### config.mk
export PLATFORM = ihp-sg13g2
export DESIGN_NAME = vga_sync_gen_flat
export DESIGN_NICKNAME = d
export VERILOG_FILES = /design/src/rtl/vga_sync_gen_pkg.sv /design/src/rtl/vga_sync_gen_if.sv /design/src/rtl/vga_sync_gen_sig_delay.sv /design/src/rtl/vga_sync_gen.sv /design/src/flat_wrapper.sv
export SDC_FILE = /design/constraint.sdc
export NUM_CORES = 1
export LEC_CHECK = 0
export BUFFER_PORTS_ARGS = -buffer_cell sg13g2_buf_2
export CORE_MARGIN = 20
export CORE_UTILIZATION = 54
export CTS_BUF_LIST = sg13g2_buf_4 sg13g2_buf_8
export CTS_CLUSTER_DIAMETER = 60
export DETAILED_ROUTE_END_ITERATION = 8
export PLACE_DENSITY_LB_ADDON = 0.3
export SYNTH_ARGS = -nofsm -noshare
export SYNTH_HDL_FRONTEND = slang
export SYNTH_SLANG_ARGS = --single-unit
### constraint.sdc
create_clock -name clk -period 1.3 [get_ports clk]
set_input_delay 0.13 -clock clk [delete_from_list [all_inputs] [get_ports clk]]
set_output_delay 0.13 -clock clk [all_outputs]
set_load 0.05 [all_outputs]
### src/rtl/vga_sync_gen_pkg.sv
`default_nettype none
// +------------------------------------------------------------------+
// | vga_sync_gen_pkg : VGA 640x480@60 timing defaults, shared widths |
// | rev 1.0                                                          |
// +------------------------------------------------------------------+
package vga_sync_gen_pkg;

  localparam int COLOUR_W = 12;
  localparam int COORD_W  = 10;

  localparam int H_DISPLAY_D = 640;
  localparam int H_FRONT_D   = 16;
  localparam int H_SYNC_D    = 96;
  localparam int H_BACK_D    = 48;
  localparam int V_DISPLAY_D = 480;
  localparam int V_FRONT_D   = 10;
  localparam int V_SYNC_D    = 2;
  localparam int V_BACK_D    = 33;

  localparam int H_TOTAL_D = H_DISPLAY_D + H_FRONT_D + H_SYNC_D + H_BACK_D;
  localparam int V_TOTAL_D = V_DISPLAY_D + V_FRONT_D + V_SYNC_D + V_BACK_D;

  function automatic logic in_window(input logic [COORD_W-1:0] v,
                                     input logic [COORD_W-1:0] lo,
                                     input logic [COORD_W-1:0] hi);
    return (v >= lo) && (v <= hi);
  endfunction

endpackage
`default_nettype wire

### src/rtl/vga_sync_gen_if.sv
`default_nettype none
// +------------------------------------------------------------------+
// | vga_sync_gen_if : raster/colour bus between timing gen and video |
// | rev 1.0                                                          |
// +------------------------------------------------------------------+
interface vga_sync_gen_if
  import vga_sync_gen_pkg::*;
();

  logic [COLOUR_W-1:0] rgb_in;
  logic [COORD_W-1:0]  x;
  logic [COORD_W-1:0]  y;
  logic                vid_on;
  logic                p_tick;
  logic                frame_tick;
  logic                hsync;
  logic                vsync;
  logic [COLOUR_W-1:0] vga_rgb;

  modport master (
    input  rgb_in,
    output x, y, vid_on, p_tick, frame_tick, hsync, vsync, vga_rgb
  );

  modport slave (
    output rgb_in,
    input  x, y, vid_on, p_tick, frame_tick, hsync, vsync, vga_rgb
  );

endinterface
`default_nettype wire

### src/rtl/vga_sync_gen_sig_delay.sv
`default_nettype none
// +------------------------------------------------------------------+
// | sig_delay : generic shift register with synchronous active-low   |
// | reset to RST_VAL; rev 1.0                                        |
// +------------------------------------------------------------------+
module sig_delay #(
  parameter int                WIDTH   = 1,
  parameter int                DEPTH   = 1,
  parameter logic [WIDTH-1:0]  RST_VAL = '0
) (
  input  wire logic             clk,
  input  wire logic             reset,
  input  wire logic [WIDTH-1:0] i_d,
  output      logic [WIDTH-1:0] o_q
);

  generate
    if (DEPTH == 0) begin : g_wire
      assign o_q = i_d;
    end else begin : g_shift
      logic [WIDTH-1:0] r_stage [DEPTH];

      always_ff @(posedge clk) begin
        if (!reset) begin
          for (int i = 0; i < DEPTH; i++) r_stage[i] <= RST_VAL;
        end else begin
          r_stage[0] <= i_d;
          for (int i = 1; i < DEPTH; i++) r_stage[i] <= r_stage[i-1];
        end
      end

      assign o_q = r_stage[DEPTH-1];
    end
  endgenerate

endmodule
`default_nettype wire

### src/rtl/vga_sync_gen.sv
`default_nettype none
// +------------------------------------------------------------------+
// | vga_sync_gen : pixel divider, raster counters, sync decode and   |
// | renderer-aligned output stage; rev 1.0                           |
// +------------------------------------------------------------------+
module vga_sync_gen
  import vga_sync_gen_pkg::*;
#(
  parameter int CLK_DIV   = 4,
  parameter int H_DISPLAY = H_DISPLAY_D,
  parameter int H_FRONT   = H_FRONT_D,
  parameter int H_SYNC    = H_SYNC_D,
  parameter int H_BACK    = H_BACK_D,
  parameter int V_DISPLAY = V_DISPLAY_D,
  parameter int V_FRONT   = V_FRONT_D,
  parameter int V_SYNC    = V_SYNC_D,
  parameter int V_BACK    = V_BACK_D,
  parameter bit SYNC_POL  = 1'b0,
  parameter int PIPE_DLY  = 1
) (
  input  wire logic      clk,
  input  wire logic      reset,
  vga_sync_gen_if.master bus
);

  localparam int H_TOTAL = H_DISPLAY + H_FRONT + H_SYNC + H_BACK;
  localparam int V_TOTAL = V_DISPLAY + V_FRONT + V_SYNC + V_BACK;
  localparam int DIV_W   = (CLK_DIV > 1) ? $clog2(CLK_DIV) : 1;

  localparam logic [DIV_W-1:0]   c_div_last = DIV_W'(CLK_DIV - 1);
  localparam logic [COORD_W-1:0] c_x_last   = COORD_W'(H_TOTAL - 1);
  localparam logic [COORD_W-1:0] c_y_last   = COORD_W'(V_TOTAL - 1);
  localparam logic [COORD_W-1:0] c_h_disp   = COORD_W'(H_DISPLAY);
  localparam logic [COORD_W-1:0] c_v_disp   = COORD_W'(V_DISPLAY);
  localparam logic [COORD_W-1:0] c_hs_start = COORD_W'(H_DISPLAY + H_FRONT);
  localparam logic [COORD_W-1:0] c_hs_end   = COORD_W'(H_DISPLAY + H_FRONT + H_SYNC - 1);
  localparam logic [COORD_W-1:0] c_vs_start = COORD_W'(V_DISPLAY + V_FRONT);
  localparam logic [COORD_W-1:0] c_vs_end   = COORD_W'(V_DISPLAY + V_FRONT + V_SYNC - 1);

  logic [DIV_W-1:0]    r_div;
  logic [COORD_W-1:0]  r_x, r_y;
  logic                r_vid_on, r_hs_raw, r_vs_raw, r_p_tick, r_frame_tick;
  logic                r_hsync, r_vsync;
  logic [COLOUR_W-1:0] r_rgb;

  logic                w_div_last, w_x_wrap;
  logic [COORD_W-1:0]  w_x_next, w_y_next;
  logic [2:0]          w_dly;

  always_comb begin
    w_div_last = (r_div == c_div_last);
    w_x_wrap   = w_div_last && (r_x == c_x_last);
    w_x_next   = r_x;
    w_y_next   = r_y;
    if (w_div_last) w_x_next = w_x_wrap ? '0 : r_x + COORD_W'(1);
    if (w_x_wrap)   w_y_next = (r_y == c_y_last) ? '0 : r_y + COORD_W'(1);
  end

  // Decode from the next counter values so flags line up with x/y every clk.
  always_ff @(posedge clk) begin
    if (!reset) begin
      r_div        <= '0;
      r_x          <= c_x_last;
      r_y          <= c_y_last;
      r_vid_on     <= 1'b0;
      r_hs_raw     <= ~SYNC_POL;
      r_vs_raw     <= ~SYNC_POL;
      r_p_tick     <= 1'b0;
      r_frame_tick <= 1'b0;
    end else begin
      r_div        <= w_div_last ? '0 : r_div + DIV_W'(1);
      r_x          <= w_x_next;
      r_y          <= w_y_next;
      r_vid_on     <= (w_x_next < c_h_disp) && (w_y_next < c_v_disp);
      r_hs_raw     <= in_window(w_x_next, c_hs_start, c_hs_end) ? SYNC_POL : ~SYNC_POL;
      r_vs_raw     <= in_window(w_y_next, c_vs_start, c_vs_end) ? SYNC_POL : ~SYNC_POL;
      r_p_tick     <= w_div_last;
      r_frame_tick <= w_x_wrap && (r_y == c_y_last);
    end
  end

  sig_delay #(
    .WIDTH   (3),
    .DEPTH   (PIPE_DLY),
    .RST_VAL ({1'b0, ~SYNC_POL, ~SYNC_POL})
  ) u_dly (
    .clk   (clk),
    .reset (reset),
    .i_d   ({r_vid_on, r_hs_raw, r_vs_raw}),
    .o_q   (w_dly)
  );

  // Sync shares the colour register stage so connector pins switch together.
  always_ff @(posedge clk) begin
    if (!reset) begin
      r_hsync <= ~SYNC_POL;
      r_vsync <= ~SYNC_POL;
      r_rgb   <= '0;
    end else begin
      r_hsync <= w_dly[1];
      r_vsync <= w_dly[0];
      r_rgb   <= w_dly[2] ? bus.rgb_in : '0;
    end
  end

  assign bus.x          = r_x;
  assign bus.y          = r_y;
  assign bus.vid_on     = r_vid_on;
  assign bus.p_tick     = r_p_tick;
  assign bus.frame_tick = r_frame_tick;
  assign bus.hsync      = r_hsync;
  assign bus.vsync      = r_vsync;
  assign bus.vga_rgb    = r_rgb;

endmodule
`default_nettype wire

### src/flat_wrapper.sv
// flat-port wrapper written by rule: the top's interface ports become plain ports
module vga_sync_gen_flat import vga_sync_gen_pkg::*;
#(
  parameter int CLK_DIV   = 4,
  parameter int H_DISPLAY = H_DISPLAY_D,
  parameter int H_FRONT   = H_FRONT_D,
  parameter int H_SYNC    = H_SYNC_D,
  parameter int H_BACK    = H_BACK_D,
  parameter int V_DISPLAY = V_DISPLAY_D,
  parameter int V_FRONT   = V_FRONT_D,
  parameter int V_SYNC    = V_SYNC_D,
  parameter int V_BACK    = V_BACK_D,
  parameter bit SYNC_POL  = 1'b0,
  parameter int PIPE_DLY  = 1
)
  (clk, reset, bus_rgb_in, bus_x, bus_y, bus_vid_on, bus_p_tick, bus_frame_tick, bus_hsync, bus_vsync, bus_vga_rgb);
  vga_sync_gen_if bus_i ();
  input  wire logic clk;
  input  wire logic reset;
  input wire logic [$bits(bus_i.rgb_in)-1:0] bus_rgb_in;
  output wire logic [$bits(bus_i.x)-1:0] bus_x;
  output wire logic [$bits(bus_i.y)-1:0] bus_y;
  output wire logic [$bits(bus_i.vid_on)-1:0] bus_vid_on;
  output wire logic [$bits(bus_i.p_tick)-1:0] bus_p_tick;
  output wire logic [$bits(bus_i.frame_tick)-1:0] bus_frame_tick;
  output wire logic [$bits(bus_i.hsync)-1:0] bus_hsync;
  output wire logic [$bits(bus_i.vsync)-1:0] bus_vsync;
  output wire logic [$bits(bus_i.vga_rgb)-1:0] bus_vga_rgb;
  assign bus_i.rgb_in = bus_rgb_in;
  assign bus_x = bus_i.x;
  assign bus_y = bus_i.y;
  assign bus_vid_on = bus_i.vid_on;
  assign bus_p_tick = bus_i.p_tick;
  assign bus_frame_tick = bus_i.frame_tick;
  assign bus_hsync = bus_i.hsync;
  assign bus_vsync = bus_i.vsync;
  assign bus_vga_rgb = bus_i.vga_rgb;
  vga_sync_gen #(.CLK_DIV(CLK_DIV), .H_DISPLAY(H_DISPLAY), .H_FRONT(H_FRONT), .H_SYNC(H_SYNC), .H_BACK(H_BACK), .V_DISPLAY(V_DISPLAY), .V_FRONT(V_FRONT), .V_SYNC(V_SYNC), .V_BACK(V_BACK), .SYNC_POL(SYNC_POL), .PIPE_DLY(PIPE_DLY)) u_core (.clk(clk), .reset(reset), .bus(bus_i));
endmodule
# Word-level counts from Yosys, hierarchy flattened
# Memories as Yosys holds them, arrays and structs flattened.
# Index checks and enable logic that the tools add are counted.
# totals
in_bits	14
register_bits	41
romBits	0
ram_bits	3
memories	1
latchBits	0
out_inout_bits	37
# classes
magnitude_cmp	6
n_mux	10
n_div	0
add_sub_neg	3
n_eq_ne	3
reduce_logical	8
n_mul	0
shifts	0
bitwise	1
# memory_table
memory	words	word_bits	rd	rd_clocked_by_memory_dff	wr	line_no	rtl
u_core.u_dly.g_shift.r_stage	1	3	1	0	1	vga_sync_gen_sig_delay.sv:21	logic [WIDTH-1:0] r_stage [DEPTH];
# ops
cell	n
2-to-1 mux 10 bit	4
adder 10 x 1 -> 10 bit (second input constant)	2
equality test 10 bit (second input constant)	2
greater-or-equal comparator 10 bit (second input constant)	1
greater-or-equal comparator 10 x 9 -> 1 bit (second input constant)	1
<= comparator 10 bit (second input constant)	1
<= comparator 10 x 9 -> 1 bit (second input constant)	1
< comparator 10 bit (second input constant)	1
< comparator 10 x 9 -> 1 bit (second input constant)	1
logical AND 1 bit	5
2-to-1 mux 1 bit	5
2-to-1 mux 3 bit	1
OR reduction 3 bit	1
adder 2 x 1 -> 2 bit (second input constant)	1
equality test 2 bit (second input constant)	1
AND reduction 2 bit	1
OR reduction 2 bit	1
inverter 1 bit	1

# Logic depth before layout (Yosys ltp)
# Gate-level depths: netlist (run 1).
# logic_depth
depth_word	7
mapped_depth	6
ltp_nobuf	5

# Cells and area by module
# A second synthesis (run 1) with hierarchy kept.
# hier_totals
hier_cells	178
hier_area_um2	3500.0
# by_module_without_submodules
module	instances	seq_area_each_um2	area_each_um2	cells_each
vga_sync_gen	1	2008.5	3318.5	171
sig_delay	1	147.0	181.4	7

# Worst setup path before layout (run 1)
# No wires, ideal clock.
# synth_path
kind	reg2reg
from	register u_core.r_x[1] (netlist: u_core.bus.x[1])
to	register u_core.r_vid_on (netlist: u_core.bus.vid_on)
stages_incl_launch_ff	7
setup_ns	0.139
n_path_buf	1
slack_ns	-0.044
period_less_slack_ns	1.344
arrival_ns	1.205
path_cell_list	dfrbpq_1 and4_2 and4_1 buf_8 nand4_1 mux2_1 a221oi_1
# synth_between
elab_chain_len	6
elab_cells_between_ends	9
cone_classes	1 x add/sub; 2 x order compare; 1 x eq/ne; 3 x mux; 2 x reduce/logical
# synth_rtl
element	line_no	rtl
start, declared	vga_sync_gen.sv:41	logic [COORD_W-1:0] r_x, r_y;
start signal, assigned	vga_sync_gen.sv:63	r_x <= c_x_last;
start signal, assigned	vga_sync_gen.sv:72	r_x <= w_x_next;
parallel branches: the longest is 5 deep, another holds adder 10 x 1 -> 10 bit	-	
logical AND 1 bit (*)	vga_sync_gen.sv:74	r_vid_on <= (w_x_next < c_h_disp) && (w_y_next < c_v_disp);
end signal, assigned	vga_sync_gen.sv:74	
end, declared	vga_sync_gen.sv:42	logic r_vid_on, r_hs_raw, r_vs_raw, r_p_tick, r_frame_tick;
# Mark *: on every way between the ends.
# A chain may end at the register's enable or synchronous reset.

# Worst setup path after layout (run 1)
# layout_path
from	register u_core.r_div[1]
to	register u_core.r_x[9] (netlist: u_core.bus.x[9])
# layout_between
elab_chain_len	4
# layout_rtl
element	line_no	rtl
start, declared	vga_sync_gen.sv:40	logic [DIV_W-1:0] r_div;
start signal, assigned	vga_sync_gen.sv:71	r_div <= w_div_last ? '0 : r_div + DIV_W'(1);
equality test 2 bit (*)	vga_sync_gen.sv:51	w_div_last = (r_div == c_div_last);
logical AND 1 bit	vga_sync_gen.sv:52	w_x_wrap = w_div_last && (r_x == c_x_last);
2-to-1 mux 10 bit	vga_sync_gen.sv:55	if (w_div_last) w_x_next = w_x_wrap ? '0 : r_x + COORD_W'(1);
2-to-1 mux 10 bit (*)	vga_sync_gen.sv:55	
# Mark *: on every way between the ends. The rest lies on a longest branch, timed or not.

==> results.yml, run 1 <==
worst_setup_path:
  worst-r2r-setup-slack_ps: 70
  cp_data_arrival_time_ps: 1330
  critPathKind: "reg2reg"
  cpPeakStageDelay_ps: 280
  r2r_start: "u_core.r_div[1]$_SDFF_PP0_"
  startpoint: "u_core.r_div[1]$_SDFF_PP0_"
  cp_cell_sequence: "buf_1 > nand4_1 > nor3_1 > nand3_1 > a22oi_1 > nand2b_1"
  worstPathMaxFanout: 5
  critPathSlowestCell: "nor3_1"
  startpoint_type: "flip-flop"
  end_kind: "flip-flop"
  required_ps: 1400
power_and_ir_drop:
  pwr-share-clk_pct: 21.9
  switchingPower_w: 0.000446
  total_power_w: 0.00259
  pwr-share-comb_pct: 7.9
  internal_power_w: 0.00215
  leakagePower_nw: 122
  share_seq_of_total_power_pct: 70.2
  ir_worst_vdd_mv: 2.86
  swShare_pct: 17.2
  powerDensity_mw_per_mm2: 576
synth:
  synth.distinct_cells: 31
  synth_top_cell_by_area: "dfrbpq_1"
  synth.avg_cell_area_um2: 19.4
  yosys-top-cells-area: "dfrbpq_1 62%, and2_1 5.5%, xnor2_1 3.3%, o21ai_1 3.1%, nor2_1 2.9%"
  synth_top_area_share_pct: 61.8
  ys_seq_area_share_pct: 61.8
  netlist_area_mm2: 0.00349
  ys_ff_latch: 44
  syn_inst: 180
  yosysWarnings: 1
clock_network:
  path_clk_slew_ps: 50
  ctsRootBufferMaster: "buf_4"
  cts_buffers: 9
  cts_tree: "built"
  cts_sinks: 44
  clk_path_buf_depth: 2
  htreeDepth: 3
  clk_latency_ps: 220
place:
  dp.final_hpwl_um: 4890
  io_buffers: 50
  pre_cts_ws_ps: 101
  dpl.cell_count: 283
  gp_congestion: 0.501
timing:
  max_slew.worst_pin.slew_ps: 264
  drv_fanout: 0
  fin_setup_tns_ps: 0
  setup_viol: 0
  maxSlewViolCount: 0
  max_freq_mhz: 813
  clock_skew_ps: 6.11
  slew_headroom_pct: 89.5
  rsz0062_at_grt: "true"
  fin_crit_sh_pct: 94.6
  timing_hold_violations_final: 0
  min_period_ps: 1230
  layout_setup_ws_ps: 70.4
route:
  drc: 0
  drtIter0Drc: 79
  vias_per_cell: 4.96
  antenna_left: 0
  totalWireLength_um: 6090
  vias: 1488
  first_pass_iters: 4
  routedWlPerCell_um: 20.3
final_layout:
  layout_commonest_cell: "buf_2"
  final_core_util_pct: 74.3
  final_nets: 309
  area_growth_pct: 29.1
  layout-drive-gt1-share_pct: 23.0
  final_cell_mix: "51 x buf_2, 44 x tiehi, 41 x dfrbpq_1"
  fin_cells: 300
  antenna_cells: 0
global_routing:
  grt_use_total_pct: 5.94
  grt_first_pass_wirelength_um: 9140
  grt_max_degree: 9
  first_global_vias: 1466
  grt_overflow: 0
  antenna_found_initial: 0
flow_run:
  maxCapViolCount: 0
floorplanning:
  die_y_um: 120
  nWellTaps: 0
  initial_utilization_pct: 57.5
  core_region_area_mm2: 0.00606
  ioPinCount: 51
  rows: 20
  die_area_mm2: 0.0145
  die_x_um: 120
worst_hold_path:
  worst_hold_path_type: "in2reg"
  min-delay-start: "bus_rgb_in[4]"
run_status:
  status: "complete, no violations"
==> cells in the mapped netlist, drive strengths merged <==
library cell	number
xor2	2
nor4	3
a22oi	2
or2	2
and4	2
or3	1
nand3	6
or4	1
a21oi	7
xnor2	8
mux2	1
buf	5
dfrbpq	44
and2	21
nand2	10
nor2b	2
nand3b	2
a221oi	1
o21ai	12
and3	7
nand2b	7
nor2	14
nor3	7
nand4	5
inv	7
tiehi	1
==> final timing paths <==
| check | endpoint | cells after the start |
|---|---|---|
| min | u_core.bus.vga_rgb[4]$_SDFF_PN0_ | 2 |
| max | u_core.bus.x[9]$_SDFF_PN1_ | 6 |
| min reg2reg | u_core.bus.vsync$_SDFF_PN1_ | 1 |
| max reg2reg | u_core.bus.x[9]$_SDFF_PN1_ | 6 |
==> registers in the layout, indices dropped and copies added (netlist names), 2 cells and up <==
register                      flops
u_core.bus.vga_rgb               12
u_core.bus.x                     10
u_core.bus.y                     10
u_core.u_dly.g_shift.r_stage      3
u_core.r_div                      2
==> metal layers <==
layer	track usage [%]	vias to the layer above	wire length, µm
Metal1	-	842	-
Metal2	16.0	621	3410
Metal3	8.66	23	2540
Metal4	0	2	128
Metal5	0	-	10
==> stage by stage <==
stage | area [µm²] | hold WS, ps
2_1_floorplan | 3800 | 217
3_3_place_gp | 4310 | 254
3_5_place_dp | 4310 | 266
4_1_cts | 4480 | 37.8
5_1_grt | 4500 | 26.6
6_report | 4500 | 50.8
==> critical path: cells and delay by family, from the launching register on <==
family	cells	cell delay, ps
and+or+nand+nor	4	710
DFF	1	180
buffers and inverters	1	110
AOI/OAI and AO/OA	1	110
==> cells by family after synthesis <==
| logic type | Yosys count | share of synthesized area, % |
|---|---|---|
| multiplexers | 1 | 0.521 |
| XOR/XNOR | 10 | 4.16 |
| other | 1 | 0.208 |
| buffers and inverters | 12 | 2.60 |
| flip-flops | 44 | 61.8 |
| AND/OR/NAND/NOR | 90 | 24.7 |
| AO/OA/AOI/OAI | 22 | 5.98 |
==> power by group through the flow <==
stage	logic, W	clock network [W]	registers [W]
6_report	0.000204	0.000567	0.00182
5_1_grt	0.000224	0.000638	0.00182
4_1_cts	0.000202	0.000592	0.00182
3_5_place_dp	0.000201	0	0.00184
3_3_place_gp	0.000198	0	0.00184
2_1_floorplan	0.0000884	0	0.00189
==> timing repair <==
item / in CTS / in global routing
hold buffers: 0 / 0
endpoints found under the setup margin: 0 / 4
gates resized for setup: 0 / 1
setup buffers: 0 / 1
==> layout make-up <==
| type | instances | area [µm²] |
|---|---|---|
| inverters | 7 | 38.1 |
| multi-input cells | 123 | 1230 |
| tie cells | 44 | 319 |
| repair buffers | 66 | 579 |
| fillers | 268 | 1560 |
| flip-flops and latches | 44 | 2160 |
| clock buffers | 9 | 131 |
| clock inverters | 7 | 38.1 |
No activity file was read; power rests on OpenSTA's default activity.
==> run 2: changes to the inputs <==
--- a/config.mk
+++ b/config.mk
@@ -11,7 +11,7 @@
 export CTS_BUF_LIST = sg13g2_buf_4 sg13g2_buf_8
 export CTS_CLUSTER_DIAMETER = 60
 export DETAILED_ROUTE_END_ITERATION = 8
-export PLACE_DENSITY_LB_ADDON = 0.3
+export PLACE_DENSITY = 0.82
 export SYNTH_ARGS = -nofsm -noshare
 export SYNTH_HDL_FRONTEND = slang
 export SYNTH_SLANG_ARGS = --single-unit
==> results.yml, run 2 (synthesized netlist as in run 1, its figures left out) <==
worst_setup_path:
  crit_top_cell: "and4_2"
  critPathKind: "reg2reg"
  cp_top_family: "simple AND/OR/NAND/NOR gates"
  required_ps: 1380
  crit_cells: 5
  critPathSlowestCell: "and4_2"
  worstPathMaxFanout: 5
  cp_data_arrival_time_ps: 1280
  path_buf_inv: 0
  worst-r2r-setup-slack_ps: 100
  startpoint_type: "flip-flop"
  reg2reg_depth: 5
  end_kind: "flip-flop"
  r2r-end: "u_core.bus.vid_on$_SDFF_PN0_"
  cpPeakStageDelay_ps: 220
  r2r_start: "u_core.r_div[0]$_SDFF_PP0_"
  cp_cell_sequence: "and4_2 > and4_2 > nand4_1 > mux2_1 > a221oi_1"
power_and_ir_drop:
  leakagePower_nw: 121
  ir_worst_vdd_mv: 3.44
  powerDensity_mw_per_mm2: 573
place:
  gp_congestion: 0.492
  io_buffers: 50
  dpl.cell_count: 285
  pre_cts_ws_ps: 56.7
  place_area_mm2: 0.00433
  dp.final_hpwl_um: 4850
final_layout:
  layout.area.seq_mm2: 0.00216
  n_fill_cell: 269
  postLayoutCellArea_mm2: 0.00451
  area_growth_pct: 29.4
  final_nets: 310
  antenna_cells: 0
  multi_input_comb_area_mm2: 0.00124
  layout-drive-gt1-share_pct: 23.6
  fin_cells: 301
  final_cell_mix: "52 x buf_2, 44 x tiehi, 40 x dfrbpq_1"
  largest_register_ffs: 12
  layout_commonest_cell: "buf_2"
run_status:
  status: "complete, no violations"
global_routing:
  antenna_found_initial: 0
  grt_max_degree: 9
  grt_first_pass_wirelength_um: 9640
  first_global_vias: 1511
  grt_use_total_pct: 6.19
  grt_overflow: 0
floorplanning:
  die_area_mm2: 0.0145
  rows: 20
  ioPinCount: 51
  die_x_um: 120
  nWellTaps: 0
  initial_utilization_pct: 57.5
  core_region_area_mm2: 0.00606
  die_y_um: 120
clock_network:
  path_clk_slew_ps: 50
  postCtsHoldBufs: 0
  htreeDepth: 3
  cts_buffers: 9
  ctsRootBufferMaster: "buf_4"
  clk_path_buf_depth: 2
  postCtsSetupBuffers: 0
  cts_tree: "built"
  cts_sinks: 44
  clk_latency_ps: 220
timing:
  setup_viol: 0
  drv_fanout: 0
  slew_headroom_pct: 91.0
  maxSlewViolCount: 0
  min_period_ps: 1200
  fin_crit_sh_pct: 92.2
  max_slew.worst_pin.slew_ps: 227
  clock_skew_ps: 4.85
  layout_setup_ws_ps: 101
  timing_hold_violations_final: 0
  max_freq_mhz: 834
route:
  wl_metal2_um: 3260
  first_pass_iters: 4
  vias: 1489
  antenna_left: 0
  dr_wl_metal4_um: 216
  routedWlPerCell_um: 20.3
  totalWireLength_um: 6100
  vias_per_cell: 4.95
  drtIter0Drc: 72
  route.metal3.wl_um: 2620
  drc: 0
worst_hold_path:
  worst_hold_path_type: "in2reg"
  holdPathStages: 2
  min-delay-start: "bus_rgb_in[11]"
  whs_endpoint: "u_core.bus.vga_rgb[11]$_SDFF_PN0_"
flow_run:
  maxCapViolCount: 0
-- run 2: cell types whose count changed in the layout (fill, tap and decap cells not counted), sizes merged --
| cell | delta |
|---|---|
| buf | +1 |
-- run 2: layout make-up --
type	count	area share [%]
multi-input combinational	123	27.5
clock buffer	9	2.90
sequential	44	47.9
clock inverter	7	0.845
timing repair buffer	67	12.9
tie	44	7.08
inverter	7	0.845
-- run 2: repair_timing --
action                                 in CTS  in global routing
endpoints found under the hold margin       0                  0
setup endpoints to repair                   0                  5
gates resized for setup                     0                  4
-- run 2: worst max-delay path by stage --
stage / startpoint / to
floorplan: u_core.bus.x[3]$_SDFF_PN1_ / u_core.bus.vid_on$_SDFF_PN0_
global placement: u_core.r_div[1]$_SDFF_PP0_ / u_core.bus.x[9]$_SDFF_PN1_
detailed placement: u_core.r_div[1]$_SDFF_PP0_ / u_core.bus.x[9]$_SDFF_PN1_
CTS: u_core.r_div[1]$_SDFF_PP0_ / u_core.bus.x[9]$_SDFF_PN1_
global route: u_core.r_div[1]$_SDFF_PP0_ / u_core.bus.vid_on$_SDFF_PN0_
finish: u_core.r_div[0]$_SDFF_PP0_ / u_core.bus.vid_on$_SDFF_PN0_
-- run 2: routing by layer --
metal	track usage, %	vias to the layer above	share of wire (%)
Metal1	-	842	-
Metal2	16.3	604	54
Metal3	9.32	43	43
Metal4	0	0	3.5
Metal5	0	-	0
-- run 2: through the flow --
step	hold WS, ps	util, %	power [W]	setup TNS, ps
global placement	255	71.4	0.00204	0
finish	52.6	74.4	0.00258	0
detailed placement	257	71.4	0.00204	0
CTS	39.2	74.2	0.00261	0
floorplan	217	-	0.00198	0
global route	22.3	74.4	0.00269	-61.3
-- run 2: where the power goes --
group	internal, W	switching [W]
Clock	0.000270	0.000289
Sequential	0.00181	0.0000176
Combinational	0.0000698	0.000133
-- run 2: worst reg2reg max path: stages (launching register included) --
cell	delay (ps)
dfrbpq_2	210
and4_2	220
and4_2	210
nand4_1	140
mux2_1	160
a221oi_1	110
==> run 3: changes to the inputs <==
--- a/config.mk
+++ b/config.mk
@@ -7,11 +7,10 @@
 export LEC_CHECK = 0
 export BUFFER_PORTS_ARGS = -buffer_cell sg13g2_buf_2
 export CORE_MARGIN = 20
-export CORE_UTILIZATION = 54
-export CTS_BUF_LIST = sg13g2_buf_4 sg13g2_buf_8
+export CORE_UTILIZATION = 53
 export CTS_CLUSTER_DIAMETER = 60
 export DETAILED_ROUTE_END_ITERATION = 8
-export PLACE_DENSITY = 0.82
+export PLACE_DENSITY = 0.81
 export SYNTH_ARGS = -nofsm -noshare
 export SYNTH_HDL_FRONTEND = slang
 export SYNTH_SLANG_ARGS = --single-unit
==> results.yml, run 3 (synthesized netlist as in run 1, its figures left out) <==
timing:
  clock_skew_ps: 8.40
  min_period_ps: 1230
  timing_hold_violations_final: 0
  fin_crit_sh_pct: 94.9
  drv_fanout: 0
  maxSlewViolCount: 0
  max_freq_mhz: 810
  layout_setup_ws_ps: 65.8
  rsz0062_at_grt: "false"
  fin_setup_tns_ps: 0
  max_slew.worst_pin.slew_ps: 207
  setup_viol: 0
  fin_hold_ws_ps: 50.0
  slew_headroom_pct: 91.7
worst_setup_path:
  worst-r2r-setup-slack_ps: 70
  cp_data_arrival_time_ps: 1320
  critPathSlowestCell: "and4_2"
  startpoint_type: "flip-flop"
  crit_top_cell: "and4_2"
  end_kind: "flip-flop"
  startpoint: "u_core.bus.x[0]$_SDFF_PN1_"
  path_buf_inv: 0
  cpPeakStageDelay_ps: 220
  required_ps: 1380
  cp_cell_sequence: "and4_2 > and4_2 > nand4_1 > mux2_1 > a221oi_1"
  worstPathMaxFanout: 6
  critPathKind: "reg2reg"
  r2r_start: "u_core.bus.x[0]$_SDFF_PN1_"
  cp_top_family: "simple AND/OR/NAND/NOR gates"
floorplanning:
  die_x_um: 121
  die_y_um: 121
  core_region_area_mm2: 0.00610
  nWellTaps: 0
  initial_utilization_pct: 57.2
  die_area_mm2: 0.0147
  rows: 20
  ioPinCount: 51
flow_run:
  maxCapViolCount: 0
worst_hold_path:
  worst_hold_path_type: "in2reg"
  min-delay-start: "bus_rgb_in[1]"
global_routing:
  grt_use_total_pct: 5.99
  grt_max_degree: 9
  grt_first_pass_wirelength_um: 9530
  grt_overflow: 0
  first_global_vias: 1503
  antenna_found_initial: 0
clock_network:
  path_clk_slew_ps: 50
  cts_tree: "built"
  clk_path_buf_depth: 2
  cts_sinks: 44
  cts_buffers: 9
  htreeDepth: 3
  clk_latency_ps: 230
  ctsRootBufferMaster: "buf_4"
route:
  antenna_left: 0
  routedWlPerCell_um: 20.5
  dr_wl_metal4_um: 80
  wl_metal2_um: 3590
  vias: 1498
  totalWireLength_um: 6220
  route.metal3.wl_um: 2550
  drc: 0
  first_pass_iters: 4
  drtIter0Drc: 72
  vias_per_cell: 4.93
power_and_ir_drop:
  powerDensity_mw_per_mm2: 579
  total_power_w: 0.00263
  leakagePower_nw: 121
  ir_worst_vdd_mv: 3.43
place:
  pre_cts_ws_ps: 59.7
  io_buffers: 50
  gp_congestion: 0.500
  dp.final_hpwl_um: 4880
final_layout:
  layout-drive-gt1-share_pct: 23.4
  area_growth_pct: 30.2
  antenna_cells: 0
  layout_commonest_cell: "buf_2"
  final_nets: 313
  largest_register_ffs: 12
  final_cell_mix: "52 x buf_2, 44 x tiehi, 41 x dfrbpq_1"
run_status:
  status: "complete, no violations"
run 3: repair_timing:
item / CTS / global route
setup buffers: 0 / 6
endpoints found under the setup margin: 0 / 5
gates resized for setup: 0 / 3
hold buffers: 0 / 0
endpoints found under the hold margin: 0 / 0
run 3: metrics by stage:
| step | util (%) | instance area (µm²) | std cells |
|---|---|---|---|
| after detailed placement | 70.7 | 4310 | 282 |
| after floorplan | - | 3800 | 223 |
| after CTS | 73.5 | 4480 | 298 |
| final | 74.5 | 4540 | 304 |
| after global placement | 70.7 | 4310 | 282 |
| after global routing | 74.5 | 4540 | 304 |
run 3: cell type report:
type | instances | area (µm²)
flip-flops and latches | 44 | 2160
fillers | 281 | 1560
multi-input cells | 123 | 1240
repair buffers | 70 | 602
tie cells | 44 | 319
clock buffers | 12 | 152
inverters | 7 | 38.1
clock inverters | 4 | 21.8
run 3: layer usage:
metal   up-vias  GRT usage [%]  share of wire [%]
Metal4        0              0                1.3
Metal2      631           15.6                 58
Metal1      846              -                  -
Metal5        -              0                  0
Metal3       21           9.15                 41
run 3: path summary, 6_finish.rpt:
path	cells past startpoint	to
worst max register to register	5	u_core.bus.vid_on$_SDFF_PN0_
worst min register to register	1	u_core.u_dly.g_shift.r_stage[0][0]$_SDFF_PN1_
worst min-delay path	2	u_core.bus.vga_rgb[1]$_SDFF_PN0_
worst max-delay path	5	u_core.bus.vid_on$_SDFF_PN0_
run 3: worst reg2reg max path, stage by stage, from the launching register on:
cell,delay (ps)
dfrbpq_2,210
and4_2,220
and4_2,210
nand4_1,150
mux2_1,160
a221oi_1,140
run 3: power breakdown:
group / internal (W) / switching (W) / total (W)
clock: 0.000290 / 0.000309 / 0.000599
sequential: 0.00180 / 0.0000174 / 0.00182
combinational: 0.0000715 / 0.000137 / 0.000209
